## config.mk

```make
export PLATFORM = ihp-sg13g2
export DESIGN_NAME = execute_stage
export DESIGN_NICKNAME = d
export VERILOG_FILES = /design/src/rtl/execute_stage.sv
export SDC_FILE = /design/constraint.sdc
export NUM_CORES = 1
export LEC_CHECK = 0
export ABC_CLOCK_PERIOD_IN_PS = 3700
export BUFFER_PORTS_ARGS = -buffer_cell sg13g2_buf_4
export CAP_MARGIN = 20
export CORE_ASPECT_RATIO = 0.5
export CORE_MARGIN = 18
export CORE_UTILIZATION = 40
export CTS_CLUSTER_DIAMETER = 100
export DETAILED_ROUTE_END_ITERATION = 8
export MAX_ROUTING_LAYER = Metal4
export PLACE_DENSITY = 0.72
export SLEW_MARGIN = 20
export SYNTH_ARGS = -nofsm -noshare
export SYNTH_HDL_FRONTEND = slang
export SYNTH_SLANG_ARGS = --single-unit
```

## constraint.sdc

```tcl
create_clock -name clk -period 3.7 [get_ports clk]
set_input_delay 0.185 -clock clk [delete_from_list [all_inputs] [get_ports clk]]
set_output_delay 0.185 -clock clk [all_outputs]
set_load 0.01 [all_outputs]
```

## src/rtl/execute_stage.sv

```systemverilog
// Execute stage of the 5-stage MIPS pipeline: ID/EX register with flush,
// operand forwarding muxes, ALUSrc/RegDst muxes, ALU and EX/MEM register.
module execute_stage #(
    parameter int WIDTH   = 32,
    parameter int REGBITS = 5
) (
    input  logic               clk,
    input  logic               reset,
    input  logic               FlushE,
    input  logic               RegWriteD,
    input  logic               MemtoRegD,
    input  logic               MemWriteD,
    input  logic [2:0]         ALUControlD,
    input  logic               ALUSrcD,
    input  logic               RegDstD,
    input  logic [WIDTH-1:0]   RD1D,
    input  logic [WIDTH-1:0]   RD2D,
    input  logic [WIDTH-1:0]   SignImmD,
    input  logic [REGBITS-1:0] rsD,
    input  logic [REGBITS-1:0] rtD,
    input  logic [REGBITS-1:0] rdD,
    input  logic [1:0]         ForwardAE,
    input  logic [1:0]         ForwardBE,
    input  logic [WIDTH-1:0]   ResultW,
    output logic [REGBITS-1:0] rsE,
    output logic [REGBITS-1:0] rtE,
    output logic               RegWriteE,
    output logic               MemtoRegE,
    output logic               RegWriteM,
    output logic               MemtoRegM,
    output logic               MemWriteM,
    output logic [WIDTH-1:0]   ALUOutM,
    output logic [WIDTH-1:0]   WriteDataM,
    output logic [REGBITS-1:0] WriteRegM,
    output logic               ZeroM
);

    typedef enum logic [2:0] {
        ALU_AND = 3'b000,
        ALU_OR  = 3'b001,
        ALU_ADD = 3'b010,
        ALU_SUB = 3'b110,
        ALU_SLT = 3'b111
    } alu_op_e;

    typedef enum logic [1:0] {
        FWD_REG = 2'b00,
        FWD_WB  = 2'b01,
        FWD_MEM = 2'b10
    } fwd_sel_e;

    // ID/EX state
    logic               regwrite_e_q, regwrite_e_d;
    logic               memtoreg_e_q, memtoreg_e_d;
    logic               memwrite_e_q, memwrite_e_d;
    logic [2:0]         alucontrol_e_q, alucontrol_e_d;
    logic               alusrc_e_q, alusrc_e_d;
    logic               regdst_e_q, regdst_e_d;
    logic [WIDTH-1:0]   rd1_e_q, rd1_e_d;
    logic [WIDTH-1:0]   rd2_e_q, rd2_e_d;
    logic [WIDTH-1:0]   signimm_e_q, signimm_e_d;
    logic [REGBITS-1:0] rs_e_q, rs_e_d;
    logic [REGBITS-1:0] rt_e_q, rt_e_d;
    logic [REGBITS-1:0] rd_e_q, rd_e_d;

    // EX/MEM state
    logic               regwrite_m_q, regwrite_m_d;
    logic               memtoreg_m_q, memtoreg_m_d;
    logic               memwrite_m_q, memwrite_m_d;
    logic [WIDTH-1:0]   aluout_m_q, aluout_m_d;
    logic [WIDTH-1:0]   writedata_m_q, writedata_m_d;
    logic [REGBITS-1:0] writereg_m_q, writereg_m_d;
    logic               zero_m_q, zero_m_d;

    // Execute-stage combinational values
    logic [WIDTH-1:0]   src_a_e;
    logic [WIDTH-1:0]   src_b_e;
    logic [WIDTH-1:0]   writedata_e;
    logic [WIDTH-1:0]   alu_result_e;
    logic [REGBITS-1:0] writereg_e;

    // ID/EX next state: capture decode outputs, or a bubble when flushed
    always_comb begin
        regwrite_e_d   = RegWriteD;
        memtoreg_e_d   = MemtoRegD;
        memwrite_e_d   = MemWriteD;
        alucontrol_e_d = ALUControlD;
        alusrc_e_d     = ALUSrcD;
        regdst_e_d     = RegDstD;
        rd1_e_d        = RD1D;
        rd2_e_d        = RD2D;
        signimm_e_d    = SignImmD;
        rs_e_d         = rsD;
        rt_e_d         = rtD;
        rd_e_d         = rdD;
        if (FlushE) begin
            regwrite_e_d   = 1'b0;
            memtoreg_e_d   = 1'b0;
            memwrite_e_d   = 1'b0;
            alucontrol_e_d = '0;
            alusrc_e_d     = 1'b0;
            regdst_e_d     = 1'b0;
            rd1_e_d        = '0;
            rd2_e_d        = '0;
            signimm_e_d    = '0;
            rs_e_d         = '0;
            rt_e_d         = '0;
            rd_e_d         = '0;
        end
    end

    // Forwarding muxes, ALUSrc/RegDst muxes and the ALU; ALUOutM source is the
    // registered value, so there is no path from the ALU back into its inputs
    always_comb begin
        unique case (fwd_sel_e'(ForwardAE))
            FWD_WB:  src_a_e = ResultW;
            FWD_MEM: src_a_e = aluout_m_q;
            default: src_a_e = rd1_e_q;
        endcase

        unique case (fwd_sel_e'(ForwardBE))
            FWD_WB:  writedata_e = ResultW;
            FWD_MEM: writedata_e = aluout_m_q;
            default: writedata_e = rd2_e_q;
        endcase

        src_b_e = alusrc_e_q ? signimm_e_q : writedata_e;

        unique case (alu_op_e'(alucontrol_e_q))
            ALU_ADD: alu_result_e = src_a_e + src_b_e;
            ALU_SUB: alu_result_e = src_a_e - src_b_e;
            ALU_AND: alu_result_e = src_a_e & src_b_e;
            ALU_OR:  alu_result_e = src_a_e | src_b_e;
            ALU_SLT: alu_result_e = {{(WIDTH-1){1'b0}}, ($signed(src_a_e) < $signed(src_b_e))};
            default: alu_result_e = '0;
        endcase

        writereg_e = regdst_e_q ? rd_e_q : rt_e_q;
    end

    // EX/MEM next state: unconditional capture of the execute results
    always_comb begin
        regwrite_m_d  = regwrite_e_q;
        memtoreg_m_d  = memtoreg_e_q;
        memwrite_m_d  = memwrite_e_q;
        aluout_m_d    = alu_result_e;
        writedata_m_d = writedata_e;
        writereg_m_d  = writereg_e;
        zero_m_d      = (alu_result_e == '0);
    end

    // ID/EX register with asynchronous clear
    always_ff @(posedge clk or posedge reset) begin
        if (reset) begin
            regwrite_e_q   <= 1'b0;
            memtoreg_e_q   <= 1'b0;
            memwrite_e_q   <= 1'b0;
            alucontrol_e_q <= '0;
            alusrc_e_q     <= 1'b0;
            regdst_e_q     <= 1'b0;
            rd1_e_q        <= '0;
            rd2_e_q        <= '0;
            signimm_e_q    <= '0;
            rs_e_q         <= '0;
            rt_e_q         <= '0;
            rd_e_q         <= '0;
        end else begin
            regwrite_e_q   <= regwrite_e_d;
            memtoreg_e_q   <= memtoreg_e_d;
            memwrite_e_q   <= memwrite_e_d;
            alucontrol_e_q <= alucontrol_e_d;
            alusrc_e_q     <= alusrc_e_d;
            regdst_e_q     <= regdst_e_d;
            rd1_e_q        <= rd1_e_d;
            rd2_e_q        <= rd2_e_d;
            signimm_e_q    <= signimm_e_d;
            rs_e_q         <= rs_e_d;
            rt_e_q         <= rt_e_d;
            rd_e_q         <= rd_e_d;
        end
    end

    // EX/MEM register with asynchronous clear
    always_ff @(posedge clk or posedge reset) begin
        if (reset) begin
            regwrite_m_q  <= 1'b0;
            memtoreg_m_q  <= 1'b0;
            memwrite_m_q  <= 1'b0;
            aluout_m_q    <= '0;
            writedata_m_q <= '0;
            writereg_m_q  <= '0;
            zero_m_q      <= 1'b0;
        end else begin
            regwrite_m_q  <= regwrite_m_d;
            memtoreg_m_q  <= memtoreg_m_d;
            memwrite_m_q  <= memwrite_m_d;
            aluout_m_q    <= aluout_m_d;
            writedata_m_q <= writedata_m_d;
            writereg_m_q  <= writereg_m_d;
            zero_m_q      <= zero_m_d;
        end
    end

    assign rsE        = rs_e_q;
    assign rtE        = rt_e_q;
    assign RegWriteE  = regwrite_e_q;
    assign MemtoRegE  = memtoreg_e_q;
    assign RegWriteM  = regwrite_m_q;
    assign MemtoRegM  = memtoreg_m_q;
    assign MemWriteM  = memwrite_m_q;
    assign ALUOutM    = aluout_m_q;
    assign WriteDataM = writedata_m_q;
    assign WriteRegM  = writereg_m_q;
    assign ZeroM      = zero_m_q;

endmodule

```

==> results of run 1 <==
==> path summary, 6_finish.rpt <==
check,slack (ns),to,from
worst min-delay path,0.04,rtE[0]$_DFF_PP0_,rtD[0]
min in group asynchronous,0.24,MemtoRegE$_DFF_PP0_,reset
worst max register to register,0.25,ZeroM$_DFF_PP0_,alusrc_e_q$_DFF_PP0_
worst min register to register,0.20,MemWriteM$_DFF_PP0_,memwrite_e_q$_DFF_PP0_
max in group asynchronous,2.41,rd2_e_q[11]$_DFF_PP0_,reset
worst max-delay path,0.25,ZeroM$_DFF_PP0_,alusrc_e_q$_DFF_PP0_
==> routing by layer <==
layer / track usage / vias to the layer above / routed length (um) / part of all wire
Metal1: - / 6465 / - / -
Metal2: 0.235 / 5642 / 32900 / 0.57
Metal3: 0.130 / 332 / 22500 / 0.39
Metal4: 0.00150 / 0 / 1810 / 0.032
Metal5: - / - / 0 / 0
==> flip-flops by register name (all words and copies together) (netlist names) <==
signal	cells
ALUOutM	32
WriteDataM	32
rd1_e_q	32
rd2_e_q	32
signimm_e_q	32
WriteRegM	5
rd_e_q	5
rsE	5
rtE	5
alucontrol_e_q	3
MemWriteM	1
MemtoRegE	1
MemtoRegM	1
RegWriteE	1
RegWriteM	1
ZeroM	1
alusrc_e_q	1
memwrite_e_q	1
regdst_e_q	1
==> area by class of cell <==
cell class / count / share of cell area
multi-input cells: 1250 / 0.429
flip-flops and latches: 192 / 0.306
repair buffers: 468 / 0.184
clock buffers: 49 / 0.0724
inverters: 46 / 0.00827
==> repair_timing <==
item,in CTS,in global routing
resized for setup,0,3
endpoints found under the hold margin,46,0
endpoints found under the setup margin,0,1
setup buffers,0,7
hold buffers,46,0
==> cell usage in the layout (no fill, tap or decap), types with 8 or more instances in the layout <==
cell           Yosys  routed
xnor2_1           36      36
a22oi_1           27      27
and4_1            10      10
dfrbpq_1         192     192
buf_16             3      49
or3_1              9       9
dlygate4sd3_1      0      46
nor4_1            12      10
nor2_2             7       8
a21oi_1           98      98
a21o_1            30      30
buf_4             19     243
or2_1             22      22
buf_2             33      13
xor2_1            13      13
a221oi_1          28      28
nor3_1            30      30
nor2b_1          137     137
nand3b_1           8       8
nand2b_1          85      85
nor2_1           129     128
buf_1             99     163
inv_1             44      44
mux2_1           149     149
nand3_1           41      41
nand2_1          127     127
nand4_1           14      14
and2_1            51      51
o21ai_1          160     160
==> metrics by stage <==
stage	setup WS (ns)	instances	utilization	instance area, um2
3_5_place_dp	0.0543	1903	0.454	27700
3_3_place_gp	0.0648	1903	0.454	27700
6_report	0.249	2005	0.504	30700
4_1_cts	0.119	1998	0.503	30600
5_1_grt	0.00883	2005	0.504	30700
2_1_floorplan	0.0501	1659	-	24600
==> power breakdown <==
| group | internal, mW | switching, mW | total, mW |
|---|---|---|---|
| logic | 0.749 | 0.853 | 1.60 |
| clock network | 1.92 | 0.770 | 2.69 |
| registers | 3.02 | 0.0755 | 3.09 |
| total | 5.68 | 1.70 | 7.38 |
==> cell families (layout without fill, tap and decap cells) <==
logic type             count (synthesis)  in the layout  share of synthesized area
AO/OA/AOI/OAI                        346            346                      0.141
AND/OR/NAND/NOR                      704            704                      0.253
flip-flops                           192            192                      0.382
XOR/XNOR                              49             49                     0.0289
buffers and inverters                217            563                     0.0846
multiplexers                         151            151                      0.111
==> impl_metrics.ini, run 1 <==
[synth]
synth_most_common_cell = dfrbpq_1
yosysTopAreaCellShare = 0.382
synth_warnings = 1
ys_ff_latch = 192
synth_area_leaders = dfrbpq_1, mux2_1, o21ai_1
syn_inst = 1659
synthFlopType = dfrbpq_1
yosysTopAreaCell = dfrbpq_1
synth.top_cells.by_count = dfrbpq_1, o21ai_1, mux2_1
synth_nets = 1817
avgSynthCellArea_um2 = 14.9
ys_types = 38
syn-cell-area_mm2 = 0.0246
yosysSeqAreaShare = 0.382

[drt]
wl_mm = 57.2
drt_iter0_drc = 670
wl_per_cell_um = 28.5
routed-via-count = 12400
antenna_left = 0
vias_per_cell = 6.20
drt_pass1_iterations = 5
drc_errors = 0

[worst_hold_path]
hp-class = input pin to register
hold_path_depth = 2

[clock_tree]
cts.path.max_buffers = 3
clk_latency_ns = 0.30
cts_buffers = 49
cts_tree = done
h-tree-depth = 5
cts_sinks = 192
path_clk_slew_ns = 0.02
root_buffer = buf_16

[sta]
fmax_mhz = 290
setup_viol = 0
hold_viol_final = 0
timing.final.crit_period_ns = 3.45
worst_pin_slew_ns = 0.456
drv_fanout = 1
slew_headroom = 0.818
rsz0062_at_grt = false
slew_violations = 0
finalClockSkew_ns = 0.0105
period_share = 0.933
whs_ns = 0.0428
setup_tns_ns = 0

[placement]
gp_congestion = 0.572
port_buffers = 242
hpwl_mm = 46.1

[worst_setup_path]
crit_family = compound AO/OA/AOI/OAI gates
critPathSlowestCell = dfrbpq_1
crit_path_frequent_cell = a22oi_1
required_ns = 3.86
path_max_fanout = 8
critPathMaxStageDelay_ns = 0.21
worstRegToRegCells = 21
path_class = register to register
start_kind = register
path_buf_inv = 6
arrival_ns = 3.61
path_cells = buf_1 -> inv_1 -> buf_2 -> buf_2 -> buf_1 -> a21oi_1 -> a22oi_1 -> nand3_1 -> a21o_1 -> a22oi_1 -> o21ai_1 -> buf_2 -> a22oi_1 -> a22oi_1 -> nor2_2 -> o21ai_1 -> a21o_1 -> and2_1 -> nor3_2 -> nand3_1 -> nor4_2
path_depth = 21
crit_path_end_kind = register

[floorplanning]
tap-cell-count = 0
dieArea_mm2 = 0.0819
dieHeight_um = 212
std_cell_rows = 46
initial_utilization = 0.404
num_io_pins = 243
die_w_um = 387
core-area_mm2 = 0.0609

[global_route]
grt_overflow = 0
grt_pass1_wl_mm = 87.0
grt_pass1_vias = 12400
grt_usage = 0.123
grt_start_max_net_pins = 17
antenna_found_initial = 0

[pwr]
powerDensity_mw_per_mm2 = 240
power.total_mw = 7.38
leakagePower_nw = 2140
irDropWorstVdd_mv = 3.05

[run_status]
status = finished, violations left
violations = max-fanout violations

[flow_run]
drv_cap = 0

[finish]
multi_input_area_mm2 = 0.0132
layout.nets = 2165
drive_gt1_frac = 0.167
seq_area_mm2 = 0.00941
n_antenna_cell = 0
syn_to_final_growth_pct = 24.6
num-fill-cells = 3415
(Power assumes the default switching activity.)
==> run 2: changes to the inputs <==
--- a/config.mk
+++ b/config.mk
@@ -8,13 +8,15 @@
 export ABC_CLOCK_PERIOD_IN_PS = 3700
 export BUFFER_PORTS_ARGS = -buffer_cell sg13g2_buf_4
 export CAP_MARGIN = 20
+export CELL_PAD_IN_SITES_DETAIL_PLACEMENT = 1
+export CELL_PAD_IN_SITES_GLOBAL_PLACEMENT = 1
 export CORE_ASPECT_RATIO = 0.5
 export CORE_MARGIN = 18
 export CORE_UTILIZATION = 40
 export CTS_CLUSTER_DIAMETER = 100
 export DETAILED_ROUTE_END_ITERATION = 8
 export MAX_ROUTING_LAYER = Metal4
-export PLACE_DENSITY = 0.72
+export PLACE_DENSITY = 0.87
 export SLEW_MARGIN = 20
 export SYNTH_ARGS = -nofsm -noshare
 export SYNTH_HDL_FRONTEND = slang
==> run 2 against run 1 <==
Against the previous run:
- the flow finishes with violations (max-fanout violations, negative setup slack)
- routed wire length rose by 28%
- sequential power barely moved
- first-iteration DRC count rose by 55%
- critical path type unchanged
==> impl_metrics.ini, run 2 (synthesis results as in run 1) <==
[run_status]
status = finished, violations left
violations = max-fanout violations, negative setup slack

[pwr]
powerDensity_mw_per_mm2 = 240
leakagePower_nw = 1860
irDropWorstVdd_mv = 5.67

[drt]
drt_pass1_iterations = 5
antenna_left = 0
vias_per_cell = 6.72
wl_mm = 73.0
wl_per_cell_um = 35.0
routed-via-count = 14000
drc_errors = 0
wl_metal4_mm = 4.28
dr_wl_metal3_mm = 27.0
drt_iter0_drc = 1041
wl_metal2_mm = 41.7

[sta]
fmax_mhz = 268
finalClockSkew_ns = 0.00884
setup_viol = 1
drv_fanout = 1
period_share = 1.01
slew_violations = 0
layout_setup_ws_ns = -0.0264
worst_pin_slew_ns = 0.393
hold_viol_final = 0
timing.final.crit_period_ns = 3.73
slew_headroom = 0.843

[flow_run]
drv_cap = 0

[worst_setup_path]
timing.reg2reg.setup_slack_ns = -0.03
crit_family = simple AND/OR/NAND/NOR gates
crit_path_end_kind = register
critPathMaxStageDelay_ns = 0.27
path_max_fanout = 8
cp-startpoint = alusrc_e_q$_DFF_PP0_
path_cells = buf_1 -> inv_2 -> buf_2 -> buf_2 -> buf_1 -> a21oi_2 -> xnor2_1 -> nor2b_1 -> nor3_1 -> o21ai_1 -> a21oi_1 -> a22oi_1 -> nand3_1 -> o21ai_1 -> a21o_1 -> a22oi_1 -> nor3_2 -> or3_1 -> nand4_1 -> nor4_2
rr_startpoint = alusrc_e_q$_DFF_PP0_
path_class = register to register
start_kind = register
required_ns = 3.85
path_buf_inv = 5
critPathSlowestCell = nand4_1
arrival_ns = 3.88

[global_route]
use_metal2 = 0.285
grt_start_max_net_pins = 17
antenna_found_initial = 0
grtUsagemetal3 = 0.148
top_usage_layer = Metal2
grtUsagemetal4 = 0.00191
grt_usage = 0.145
grt_overflow = 0
grt_pass1_vias = 13600
grt_pass1_wl_mm = 102

[worst_hold_path]
hp-class = input pin to register
worstHoldStart = SignImmD[31]

[floorplanning]
num_io_pins = 243
std_cell_rows = 46
core-area_mm2 = 0.0609
dieArea_mm2 = 0.0819
tap-cell-count = 0
initial_utilization = 0.404
dieHeight_um = 212
die_w_um = 387

[clock_tree]
cts_sinks = 192
cts.path.max_buffers = 3
clk_latency_ns = 0.30
path_clk_slew_ns = 0.02
cts_buffers = 49
root_buffer = buf_16
h-tree-depth = 5
cts_tree = done

[finish]
stdcell_count = 2086
seq_area_mm2 = 0.00941
layout.nets = 2246
final_cell_area_mm2 = 0.0316
n_antenna_cell = 0
syn_to_final_growth_pct = 28.3
most-common-layout-cells = buf_4, buf_1, dfrbpq_1
multi_input_area_mm2 = 0.0132
drive_gt1_frac = 0.175
num-fill-cells = 4106
final_common_cell = buf_4

[placement]
gp_congestion = 0.596
dpl_cell_area_mm2 = 0.0281
place_inst = 1957
hpwl_mm = 51.1
port_buffers = 242
==> run 2: cell count changes in the layout (fill, tap and decap cells not counted), moves of 5 or more <==
cell / previous run / this run
buf_1: 163 / 204
buf_2: 13 / 30
dlygate4sd3_1: 46 / 63
buf_8: 3 / 8
==> run 2: metal layers <==
metal / up-vias / part of all wire
Metal1: 6630 / -
Metal2: 6723 / 0.57
Metal3: 659 / 0.37
Metal4: 0 / 0.059
Metal5: - / 0
==> run 2: worst paths after layout <==
kind / cells past startpoint / to
max: 20 / ZeroM$_DFF_PP0_
min: 2 / signimm_e_q[31]$_DFF_PP0_
max reg2reg: 20 / ZeroM$_DFF_PP0_
min reg2reg: 0 / MemWriteM$_DFF_PP0_
max in group asynchronous: 6 / WriteRegM[0]$_DFF_PP0_
min in group asynchronous: 3 / RegWriteM$_DFF_PP0_
==> run 2: cell type report <==
cell class | count | area share
clock buffers | 49 | 0.0703
inverters | 46 | 0.00809
multi-input cells | 1250 | 0.418
flip-flops and latches | 192 | 0.298
repair buffers | 549 | 0.206
==> run 2: repair_timing <==
action	in CTS	in global routing
endpoints found under the setup margin	1	3
pin swaps	1	11
setup buffers	2	15
gates resized for setup	1	16
hold buffers	23	40
hold endpoints to repair	23	40
==> run 2: where the power goes <==
group          switching (mW)  internal [mW]
combinational           0.979          0.800
sequential             0.0830           3.02
clock                   0.792           1.92
==> run 2: worst register-to-register path, stage by stage (launching register included) <==
cell,delay (ns)
dfrbpq_2,0.24
buf_1,0.16
inv_2,0.10
buf_2,0.14
buf_2,0.15
buf_1,0.17
a21oi_2,0.14
xnor2_1,0.19
nor2b_1,0.19
nor3_1,0.06
o21ai_1,0.17
a21oi_1,0.17
a22oi_1,0.16
nand3_1,0.22
o21ai_1,0.20
a21o_1,0.21
a22oi_1,0.13
nor3_2,0.17
or3_1,0.14
nand4_1,0.27
nor4_2,0.19
==> run 2: metrics by stage <==
stage                     utilization  hold slack (ns)  power (mW)  worst slack, ns  TNS, ns
after floorplan                     -            0.184        4.22           0.0501        0
after global placement          0.462            0.185        4.66            0.128        0
after detailed placement        0.462            0.187        4.72           -0.224   -0.224
after CTS                       0.505          0.00163        7.47           0.0237        0
after global routing            0.519          0.00266        7.83           -0.256   -0.432
final                           0.519           0.0421        7.59          -0.0264  -0.0264
==> run 3: changes to the inputs <==
--- a/config.mk
+++ b/config.mk
@@ -8,7 +8,7 @@
 export ABC_CLOCK_PERIOD_IN_PS = 3700
 export BUFFER_PORTS_ARGS = -buffer_cell sg13g2_buf_4
 export CAP_MARGIN = 20
-export CELL_PAD_IN_SITES_DETAIL_PLACEMENT = 1
+export CELL_PAD_IN_SITES_DETAIL_PLACEMENT = 0
 export CELL_PAD_IN_SITES_GLOBAL_PLACEMENT = 1
 export CORE_ASPECT_RATIO = 0.5
 export CORE_MARGIN = 18
==> run 3 against run 2 <==
Against the previous run:
- the run ends with max-fanout violations unresolved
- maximum frequency increased by 5.2%
- clock-buffer cell count did not move
- die area unchanged
- sequential share of layout area rose by 0.95 points
- cell area shrank 3.1%
- setup slack better by 0.18 ns
- largest cell class unchanged
==> impl_metrics.ini, run 3 (synthesis results as in run 1) <==
[worst_setup_path]
crit_path_end_kind = register
worstRegToRegCells = 24
start_kind = input pin
required_ns = 3.85
r2r_end = ZeroM$_DFF_PP0_
crit_family = simple AND/OR/NAND/NOR gates
path_buf_inv = 9
timing.reg2reg.setup_slack_ns = 0.19
critPathMaxStageDelay_ns = 0.30
path_class = input pin to register
critPathSlowestCell = or4_1
crit_path_frequent_cell = or4_1
rr_startpoint = alusrc_e_q$_DFF_PP0_
path_max_fanout = 8
arrival_ns = 3.69
cp-startpoint = ForwardAE[1]

[clock_tree]
cts_buffers = 49
cts.path.max_buffers = 3
cts_tree = done
h-tree-depth = 5
clk_latency_ns = 0.30
path_clk_slew_ns = 0.02
cts_sinks = 192
root_buffer = buf_16

[run_status]
status = finished, violations left
violations = max-fanout violations

[placement]
post-place-ws_ns = -0.132
hpwl_mm = 46.5
gp_congestion = 0.596
port_buffers = 242

[pwr]
irDropWorstVdd_mv = 5.83
powerDensity_mw_per_mm2 = 240
power.total_mw = 7.37
leakagePower_nw = 2130

[sta]
setup_viol = 0
drv_fanout = 1
layout_setup_ws_ns = 0.157
period_share = 0.958
setup_tns_ns = 0
slew_violations = 0
timing.final.crit_period_ns = 3.54
finalClockSkew_ns = 0.00585
whs_ns = 0.0397
slew_headroom = 0.847
worst_pin_slew_ns = 0.384
fmax_mhz = 282
hold_viol_final = 0

[drt]
wl_mm = 56.9
wl_per_cell_um = 28.1
drt_iter0_drc = 620
antenna_left = 0
routed-via-count = 12300
drc_errors = 0
vias_per_cell = 6.08
drt_pass1_iterations = 4

[global_route]
grt_start_max_net_pins = 17
grt_usage = 0.122
grt_pass1_vias = 12400
grt_overflow = 0
grt_pass1_wl_mm = 86.1
antenna_found_initial = 0

[finish]
final_common_cell = buf_4
layout.nets = 2186
fin_util = 0.503
num-fill-cells = 3486
n_antenna_cell = 0
seq_area_mm2 = 0.00941
most-common-layout-cells = buf_4, buf_1, dfrbpq_1
drive_gt1_frac = 0.172
syn_to_final_growth_pct = 24.3
multi_input_area_mm2 = 0.0132

[flow_run]
drv_cap = 0

[worst_hold_path]
worstHoldStart = rsD[2]
hp-class = input pin to register
hold_path_depth = 2
whs_endpoint = rsE[2]$_DFF_PP0_

[floorplanning]
dieArea_mm2 = 0.0819
dieHeight_um = 212
num_io_pins = 243
std_cell_rows = 46
core-area_mm2 = 0.0609
tap-cell-count = 0
die_w_um = 387
initial_utilization = 0.404
-- run 3: cell count changes in the layout (fill, tap and decap cells not counted) --
cell           delta
buf_1             +2
a21oi_2           -1
nand2b_1          +1
nand2b_2          -1
buf_2            -10
nor4_2            -3
nor4_1            +3
a21oi_1           +1
dlygate4sd3_1    -52
nor2_1            +2
nor2_2            -2
-- run 3: metrics by stage --
step | instance area, um2 | std cells
floorplan | 24600 | 1659
detailed placement | 28100 | 1957
global route | 30600 | 2026
CTS | 30400 | 2009
finish | 30600 | 2026
global placement | 28100 | 1956
-- run 3: worst max path at each step --
stage | to | cells after the start
final | ZeroM$_DFF_PP0_ | 25
after global routing | ZeroM$_DFF_PP0_ | 24
after CTS | ZeroM$_DFF_PP0_ | 21
after detailed placement | ZeroM$_DFF_PP0_ | 26
after global placement | ZeroM$_DFF_PP0_ | 24
after floorplan | ALUOutM[0]$_DFF_PP0_ | 1
-- run 3: area by class of cell --
type	instances	share of cell area
clock buffers	49	0.0726
inverters	46	0.00835
multi-input cells	1250	0.430
flip-flops and latches	192	0.307
repair buffers	489	0.182
-- run 3: per-layer routing --
| metal | global-route usage | routed length (um) |
|---|---|---|
| Metal5 | - | 0 |
| Metal3 | 0.137 | 23300 |
| Metal4 | 0.00114 | 1520 |
| Metal2 | 0.224 | 32100 |
-- run 3: repair_timing --
action / in CTS / in global routing
hold endpoints to repair: 3 / 8
hold buffers: 3 / 8
setup endpoints to repair: 0 / 3
setup buffers: 0 / 9
resized for setup: 0 / 6
-- run 3: report_power, final --
part	total [mW]	internal, mW	switching (mW)
clock	2.66	1.92	0.741
combinational	1.61	0.762	0.853
sequential	3.09	3.02	0.0755
